--- config.mk ---
export PLATFORM = asap7
export DESIGN_NAME = pll_reset_sequencer
export DESIGN_NICKNAME = d
export VERILOG_FILES = /design/src/rtl/pll_reset_sequencer.sv
export SDC_FILE = /design/constraint.sdc
export NUM_CORES = 1
export LEC_CHECK = 0
export BUFFER_PORTS_ARGS = -buffer_cell BUFx4_ASAP7_75t_R
export CAP_MARGIN = 20
export CORE_MARGIN = 1
export CORE_UTILIZATION = 39
export CORNER = BC
export CTS_BUF_LIST = BUFx8_ASAP7_75t_R
export DETAILED_ROUTE_END_ITERATION = 7
export GPL_TIMING_DRIVEN = 0
export SLEW_MARGIN = 20
export SYNTH_ARGS = -nofsm -noshare
export SYNTH_HDL_FRONTEND = slang
export SYNTH_SLANG_ARGS = --single-unit
--- constraint.sdc ---
# times in ps, capacitances in fF
create_clock -name clock -period 213 [get_ports clock]
set_input_delay 42.6 -clock clock [delete_from_list [all_inputs] [get_ports clock]]
set_output_delay 42.6 -clock clock [all_outputs]
set_load 0.5 [all_outputs]
--- src/rtl/pll_reset_sequencer.sv ---
// Staged reset generator driven by PLL lock: synchronizes locked, waits for stable lock,
// then releases core_reset followed by sampler_reset. Optional macro: LOCK_GLITCH_FILTER_EN.
module pll_reset_sequencer #(
  parameter int unsigned STABLE_CYCLES = 16,
  parameter int unsigned HOLD_CYCLES   = 64,
  parameter int unsigned STAGE_GAP     = 8,
  parameter int unsigned CNT_W         = 8
) (
  input  logic             clock,
  input  logic             reset,
  input  logic             locked,
  output logic             core_reset,
  output logic             sampler_reset,
  output logic             ready,
  output logic [CNT_W-1:0] lock_loss_count
);

  localparam int unsigned MAX_A = (STABLE_CYCLES > HOLD_CYCLES) ? STABLE_CYCLES : HOLD_CYCLES;
  localparam int unsigned MAX_C = (MAX_A > STAGE_GAP) ? MAX_A : STAGE_GAP;
  localparam int unsigned CW    = (MAX_C > 1) ? $clog2(MAX_C) : 1;

  localparam logic [CW-1:0] STABLE_LAST = CW'(STABLE_CYCLES - 1);
  localparam logic [CW-1:0] HOLD_LAST   = CW'(HOLD_CYCLES - 1);
  localparam logic [CW-1:0] GAP_LAST    = CW'(STAGE_GAP - 1);

  typedef enum logic [2:0] {
    ST_WAIT_LOCK,
    ST_STABLE,
    ST_HOLD,
    ST_STAGE,
    ST_RUN
  } state_t;

  state_t            state_q, state_d;
  logic [CW-1:0]     cnt_q, cnt_d;
  logic [CNT_W-1:0]  count_q, count_d;
  logic [1:0]        sync_q;
  logic              locked_s;
  logic              loss;
  logic              core_reset_q, sampler_reset_q, ready_q;
`ifdef LOCK_GLITCH_FILTER_EN
  logic [1:0]        low_q, low_d;
`endif

  assign locked_s = sync_q[1];

  always_ff @(posedge clock) begin
    if (reset) begin
      sync_q <= '0;
    end else begin
      sync_q <= {sync_q[0], locked};
    end
  end

`ifdef LOCK_GLITCH_FILTER_EN
  // Loss is declared only when the 4th consecutive low cycle is seen.
  assign loss = (state_q != ST_WAIT_LOCK) && !locked_s && (low_q == 2'd3);
`else
  assign loss = (state_q != ST_WAIT_LOCK) && !locked_s;
`endif

  always_comb begin
    state_d = state_q;
    cnt_d   = cnt_q;
    count_d = count_q;
    unique case (state_q)
      ST_WAIT_LOCK: begin
        if (locked_s) begin
          state_d = ST_STABLE;
          cnt_d   = '0;
        end
      end
      ST_STABLE: begin
        if (locked_s) begin
          if (cnt_q == STABLE_LAST) begin
            state_d = ST_HOLD;
            cnt_d   = '0;
          end else begin
            cnt_d = cnt_q + CW'(1);
          end
        end
      end
      ST_HOLD: begin
        if (cnt_q == HOLD_LAST) begin
          state_d = ST_STAGE;
          cnt_d   = '0;
        end else begin
          cnt_d = cnt_q + CW'(1);
        end
      end
      ST_STAGE: begin
        if (cnt_q == GAP_LAST) begin
          state_d = ST_RUN;
          cnt_d   = '0;
        end else begin
          cnt_d = cnt_q + CW'(1);
        end
      end
      ST_RUN: begin
        cnt_d = '0;
      end
      default: begin
        state_d = ST_WAIT_LOCK;
        cnt_d   = '0;
      end
    endcase

    // Lock loss overrides any phase completion on the same edge.
    if (loss) begin
      state_d = ST_WAIT_LOCK;
      cnt_d   = '0;
      if ((state_q == ST_RUN) && (count_q != '1)) begin
        count_d = count_q + CNT_W'(1);
      end
    end
  end

`ifdef LOCK_GLITCH_FILTER_EN
  always_comb begin
    low_d = '0;
    if ((state_d == state_q) && (state_q != ST_WAIT_LOCK) && !locked_s) begin
      low_d = low_q + 2'd1;
    end
  end
`endif

  always_ff @(posedge clock) begin
    if (reset) begin
      state_q         <= ST_WAIT_LOCK;
      cnt_q           <= '0;
      count_q         <= '0;
      core_reset_q    <= 1'b1;
      sampler_reset_q <= 1'b1;
      ready_q         <= 1'b0;
`ifdef LOCK_GLITCH_FILTER_EN
      low_q           <= '0;
`endif
    end else begin
      state_q         <= state_d;
      cnt_q           <= cnt_d;
      count_q         <= count_d;
      core_reset_q    <= (state_d == ST_WAIT_LOCK) || (state_d == ST_STABLE) ||
                         (state_d == ST_HOLD);
      sampler_reset_q <= (state_d != ST_RUN);
      ready_q         <= (state_d == ST_RUN);
`ifdef LOCK_GLITCH_FILTER_EN
      low_q           <= low_d;
`endif
    end
  end

  assign core_reset      = core_reset_q;
  assign sampler_reset   = sampler_reset_q;
  assign ready           = ready_q;
  assign lock_loss_count = count_q;

endmodule

==> metrics.md, run 1 <==
| Metric | Value |
|---|---|
| Placed Instances | `around 190` |
| R2r setup slk | `27 ps` |
| Critical path type | `register to register` |
| Port-buffer cells | `13` |
| CP max stage cell | `DFFHQNx1` |
| Site Rows | `23` |
| Die extent in y | `around 8.4 microns` |
| DRT antenna net count | `0` |
| Tightest Pin Transition | `around 52 ps` |
| Final non-filler cell total | `around 190` |
| HPWL Detailed | `just under 200 microns` |
| Fraction of the mapped netlist area in simple logic gates | `0.351` |
| Most frequent cells after synthesis | `INVx1, DFFHQNx1, AND3x1` |
| Cells after Synth | `about 130` |
| Cts repair resizes | `0` |
| Final min period | `around 190 ps` |
| Post-CTS Setup Bufs | `0` |
| First-pass GRT wire length | `around 440 microns` |
| CP Capture Type | `register` |
| GR Overflow Total | `0` |
| Worst vdd ir | `roughly 0.0052 V` |
| Fmax | `around 5400 MHz` |
| Drt total wl | `roughly 260 microns` |
| Clk slew on worst S/H paths | `roughly 12 ps` |
| Root cell of the clock tree | `BUFx8` |
| Worst EP arrival | `approximately 220 ps` |
| DRC Markers | `0` |
| Share of cells above drive strength 1 | `0.315` |
| Mapped Area | `about 16 sq um` |
| Compound-gate portion of the synthesized area | `0.122` |
| CTS Hold Bufs | `0` |
| Max Transition Viols Final | `0` |
| Most numerous cell in the Yosys netlist | `INVx1` |
| Status | `finished clean` |
| Vias per cell | `between 5 and 6` |
| Required @ worst endpoint | `about 240 ps` |
| Skew-Pair Late Insertion Delay | `34 ps` |
| TritonCTS Sinks | `21` |
| Syn-to-layout area delta | `20.4%` |
| Slew HR | `0.838` |
| Fin Setup TNS | `0 ps` |
| Xor and xnor area share after synthesis | `0.0542` |
| Average size of a mapped cell | `approximately 0.12 sq um` |
| Layout Nets | `150` |
| Mapped Nets | `132` |
| Total power | `~0.28 mW` |
| Die area | `70.2 sq um` |
| Final hold vios | `0` |
| Initial Util | `0.404` |
| Depth of the CTS H-tree | `1` |
| CTS Buf Count | `3` |
| Largest family of logic cells by synthesized area | `simple AND/OR/NAND/NOR gates` |
| RSZ-0062 raised after global routing | `no` |
| Placement Setup Slack | `~26 ps` |
| Drt wl/cell | `roughly 1.3 microns` |
| Max_cap viols | `0` |
| Seq/Total Area, Yosys | `0.386` |
| Synthesized-area fraction occupied by adder cells | `0` |
| Syn. warnings | `1` |
| Vias | `1086` |
| Unique masters post-synth | `30` |
| Core area | `~39 sq um` |
| Crit Path Max Fanout | `6` |
| Power per cell area | `around 15000 nW/um^2` |
| Cell accounting for the most synthesized area | `DFFHQNx1` |
| Post-synth top flop | `DFFHQNx1` |
| Critical-path cell list | `OR3x2 > OR3x1 > OR5x1 > AND3x2 > OA21x2` |
| Setup violators final | `0` |
| Fin Clk Skew | `about 1.6 ps` |
| Clk buf depth | `2` |
| Routability cong. | `slightly below 0.5` |
| Worst setup margin | `~27 ps` |
| Final worst-path cycle share | `0.876` |
| Hold Path Class | `input port to register` |
| Largest net degree at the start of global routing | `12` |
| I/O Pins | `14` |
| Vias in the first global route | `roughly 1000` |
| Ant diodes | `0` |
| Critical Path Source Type | `register` |
| Synthesis-stage register bit count | `21` |
| DRT Pass-1 Iters | `2` |
| Synth top area share | `0.386` |
| First DRT Iteration DRCs | `30` |
| Die width | `roughly 8.4 microns` |
| Lkg Pwr | `between 10 and 15 nW` |
| CTS tree | `built` |
| Max stage delay on crit path | `around 51 ps` |
| Synth area leaders | `DFFHQNx1, AND3x1, INVx1` |
| GRT Util Overall | `0.0493` |
| Async set-reset flop share out of synthesis | `0` |
==> cell families (layout without fill, tap and decap cells) <==
family                 count (synthesis)  after routing
AND/OR/NAND/NOR                       57             57
flip-flops                            21             21
XOR/XNOR                               5              5
AO/OA/AOI/OAI                         18             18
buffers and inverters                 28             45
==> cells in the final DEF (no fill, tap or decap), types with 3 or more instances in the layout <==
| cell type | count |
|---|---|
| OAI21x1 | 3 |
| OR4x1 | 5 |
| NAND2x1 | 3 |
| XNOR2x1 | 4 |
| AND3x1 | 13 |
| NOR2x1 | 6 |
| OR3x1 | 8 |
| OA21x2 | 8 |
| BUFx8 | 3 |
| INVx1 | 24 |
| AND4x1 | 4 |
| AND2x2 | 5 |
| DFFHQNx1 | 21 |
| BUFx2 | 3 |
| BUFx4 | 13 |
==> metal layers <==
| layer | wire length (microns) | global-route usage |
|---|---|---|
| M2 | 112 | 0.111 |
| M3 | 127 | 0.0969 |
| M4 | 12 | 0.0186 |
| M5 | 5 | 0.0139 |
| M6 | 0 | 0 |
| M7 | 0 | 0 |
==> final timing paths <==
path | startpoint | end | cells past startpoint
max | cnt_q[0]$_SDFFE_PP0P_ | core_reset$_SDFF_PP1_ | 5
min | reset | sync_q[1]$_SDFF_PP0_ | 2
max reg2reg | cnt_q[0]$_SDFFE_PP0P_ | core_reset$_SDFF_PP1_ | 5
min reg2reg | sync_q[0]$_SDFF_PP0_ | sync_q[1]$_SDFF_PP0_ | 1
==> power by group <==
part | switching [mW] | leakage (nW) | internal (mW) | total [mW]
combinational | 0.00912 | 8.87 | 0.00819 | 0.0173
clock | 0.0482 | 0.473 | 0.0651 | 0.113
sequential | 0.00122 | 3.37 | 0.150 | 0.151
total | 0.0585 | 12.7 | 0.223 | 0.282
==> per-stage QoR <==
step	cell area, sq um	util	hold WS [ps]
2_1_floorplan	15.9	-	32.4
3_3_place_gp	18.5	0.472	34.1
3_5_place_dp	18.5	0.472	33.7
4_1_cts	19.1	0.487	21.8
5_1_grt	19.1	0.487	22.0
6_report	19.1	0.487	22.2
==> critical path: cells and delay by family, from the launching register on <==
| kind | cells | cell delay (ps) |
|---|---|---|
| compound gates | 1 | 17 |
| flops | 1 | 51 |
| simple gates | 4 | 115 |
==> sequential cells by signal, indices dropped and copies added (netlist names) <==
register,count
sync_q,2
sampler_reset,1
state_q,3
cnt_q,6
lock_loss_count,8
core_reset,1
==> area by class of cell <==
class / count / area [sq um]
buffer: 4 / 0.306
clock buffer: 3 / 0.525
clock inverter: 1 / 0.0437
fill: 226 / 20.1
inverter: 24 / 1.06
multi-input combinational: 80 / 8.37
sequential: 21 / 6.12
tap: 46 / 1.34
timing repair buffer: 13 / 1.33
No activity file was read; power rests on OpenSTA's default activity.
==> run 2, diff against run 1 <==
--- a/config.mk
+++ b/config.mk
@@ -13,6 +13,7 @@
 export CTS_BUF_LIST = BUFx8_ASAP7_75t_R
 export DETAILED_ROUTE_END_ITERATION = 7
 export GPL_TIMING_DRIVEN = 0
+export PLACE_DENSITY_LB_ADDON = 0.08
 export SLEW_MARGIN = 20
 export SYNTH_ARGS = -nofsm -noshare
 export SYNTH_HDL_FRONTEND = slang
==> metrics.md, run 2 (synthesized netlist as in run 1, its figures left out) <==
| Metric | Value |
|---|---|
| Final non-filler cell total | `192 (unchanged)` |
| Cts repair resizes | `0 (unchanged)` |
| Lkg Pwr | `12.7 nW (unchanged)` |
| Status | `finished clean` |
| Max Transition Viols Final | `0 (unchanged)` |
| CP Capture Type | `register` |
| Tightest Pin Transition | `51.2 ps (-0.599 ps)` |
| Worst vdd ir | `0.00611 V (+19%)` |
| Setup violators final | `0 (unchanged)` |
| DRC Markers | `0 (unchanged)` |
| RSZ-0062 raised after global routing | `no` |
| CTS Hold Bufs | `0 (unchanged)` |
| GRT Util Overall | `0.0502 (+0.000862)` |
| Fmax | `5370 MHz (+0.12%)` |
| Vias in the first global route | `1069 (+6.7%)` |
| DRT antenna net count | `0 (unchanged)` |
| Die width | `8.38 microns (unchanged)` |
| Largest net degree at the start of global routing | `12 (unchanged)` |
| Commonest non-fill, non-tap cells in the layout | `INVx1, DFFHQNx1, AND3x1, BUFx4` |
| Required @ worst endpoint | `244 ps (about the same)` |
| Crit Path Max Fanout | `6 (unchanged)` |
| Final hold vios | `0 (unchanged)` |
| Hold Path Class | `input port to register` |
| CP max stage cell | `DFFHQNx1` |
| Placed inst area | `18.5 sq um (unchanged)` |
| Clk slew on worst S/H paths | `12 ps (about the same)` |
| DRT Pass-1 Iters | `4 (+2)` |
| Vias | `1073 (-1.2%)` |
| Clk buf depth | `2 (unchanged)` |
| Worst EP arrival | `218 ps (about the same)` |
| Drt total wl | `263 microns (+2.3%)` |
| Design area | `19.1 sq um (unchanged)` |
| CTS tree | `built` |
| Share of cells above drive strength 1 | `0.315 (unchanged)` |
| Max_cap viols | `0 (unchanged)` |
| Placed Instances | `188 (unchanged)` |
| Max stage delay on crit path | `51 ps (about the same)` |
| Stages on worst setup path | `5 (unchanged)` |
| Layout Nets | `150 (unchanged)` |
| Root cell of the clock tree | `BUFx8` |
| I/O Pins | `14 (unchanged)` |
| Post-CTS Setup Bufs | `0 (unchanged)` |
| Site Rows | `23 (unchanged)` |
| TritonCTS Sinks | `21 (unchanged)` |
| First-pass GRT wire length | `456 microns (+4.1%)` |
| Critical Path Source Type | `register` |
| Vias per cell | `5.59 (-1.2%)` |
| Slew HR | `0.840 (+0.00187)` |
| Core area | `39.2 sq um (unchanged)` |
| Worst path bufs/invs | `0 (unchanged)` |
| Worst hold stages | `2 (unchanged)` |
| Ant diodes | `0 (unchanged)` |
| Fin Setup TNS | `0 ps (unchanged)` |
| Max FFs per register | `8 (unchanged)` |
| Die area | `70.2 sq um (unchanged)` |
| Routability cong. | `0.503 (+2.8%)` |
| First DRT Iteration DRCs | `28 (-6.7%)` |
| Delay-heaviest family, CP | `simple AND/OR/NAND/NOR gates` |
| Power per cell area | `14700 nW/um^2 (-0.30%)` |
| R2r worst-path depth | `5 (unchanged)` |
| Final worst-path cycle share | `0.874 (-0.00103)` |
| Depth of the CTS H-tree | `1 (unchanged)` |
| Port-buffer cells | `13 (unchanged)` |
| Fin Clk Skew | `1.55 ps (-0.0380 ps)` |
| Die extent in y | `8.38 microns (unchanged)` |
| Leading cell type in the layout, fill and taps excluded | `INVx1` |
| CTS Buf Count | `3 (unchanged)` |
| Critical-path cell list | `OR3x2 > OR3x1 > OR5x1 > AND3x2 > OA21x2` |
| Final min period | `186 ps (-0.219 ps)` |
| Critical path type | `register to register` |
| Drt wl/cell | `1.37 microns (+2.3%)` |
| GR Overflow Total | `0 (unchanged)` |
| Syn-to-layout area delta | `20.4% (unchanged)` |
| HPWL Detailed | `197 microns (-0.66%)` |
| Initial Util | `0.404 (unchanged)` |
| Skew-Pair Late Insertion Delay | `34 ps (about the same)` |
==> run 2: area by class of cell <==
class                           count  area, sq um
Fill cell                         214         20.1
Multi-Input combinational cell     80         8.37
Sequential cell                    21         6.12
Tap cell                           46         1.34
Timing Repair Buffer               13         1.33
Inverter                           24         1.06
Clock buffer                        3        0.525
Buffer                              4        0.306
Clock inverter                      1       0.0437
==> run 2: final timing paths <==
check / startpoint / end / slack, ps
worst max register to register: cnt_q[0]$_SDFFE_PP0P_ / core_reset$_SDFF_PP1_ / 27
worst min register to register: sync_q[0]$_SDFF_PP0_ / sync_q[1]$_SDFF_PP0_ / 34
worst min-delay path: reset / sync_q[1]$_SDFF_PP0_ / 22
worst max-delay path: cnt_q[0]$_SDFFE_PP0P_ / core_reset$_SDFF_PP1_ / 27
==> run 2: per-stage QoR <==
stage          total power, mW  hold slack, ps  worst slack, ps  utilization
6_report                 0.281            22.1             26.7        0.487
3_3_place_gp             0.173            33.9             26.9        0.472
2_1_floorplan            0.170            32.4             34.5            -
4_1_cts                  0.283            21.9             28.2        0.487
3_5_place_dp             0.173            34.5             27.4        0.472
5_1_grt                  0.288            22.0             23.5        0.487
==> run 2: report_power, final <==
part           switching [mW]  leakage (nW)  internal, mW
clock network          0.0473         0.473        0.0651
logic                 0.00909          8.87       0.00819
registers             0.00125          3.37         0.150
==> run 2: routing by layer <==
metal | vias up | global-route usage | wire length, microns | part of all wire
M1 | 462 | - | - | -
M2 | 566 | 0.117 | 112 | 0.43
M3 | 36 | 0.0960 | 127 | 0.48
M4 | 9 | 0.0204 | 16 | 0.061
M5 | 0 | 0.0126 | 6 | 0.023
M6 | 0 | 0 | 0 | 0
M7 | - | 0 | 0 | 0
==> run 2: worst register-to-register path, stage delays in order (launching register included) <==
cell and delay [ps]:
DFFHQNx1 51, OR3x2 39, OR3x1 28, OR5x1 34, AND3x2 16, OA21x2 17
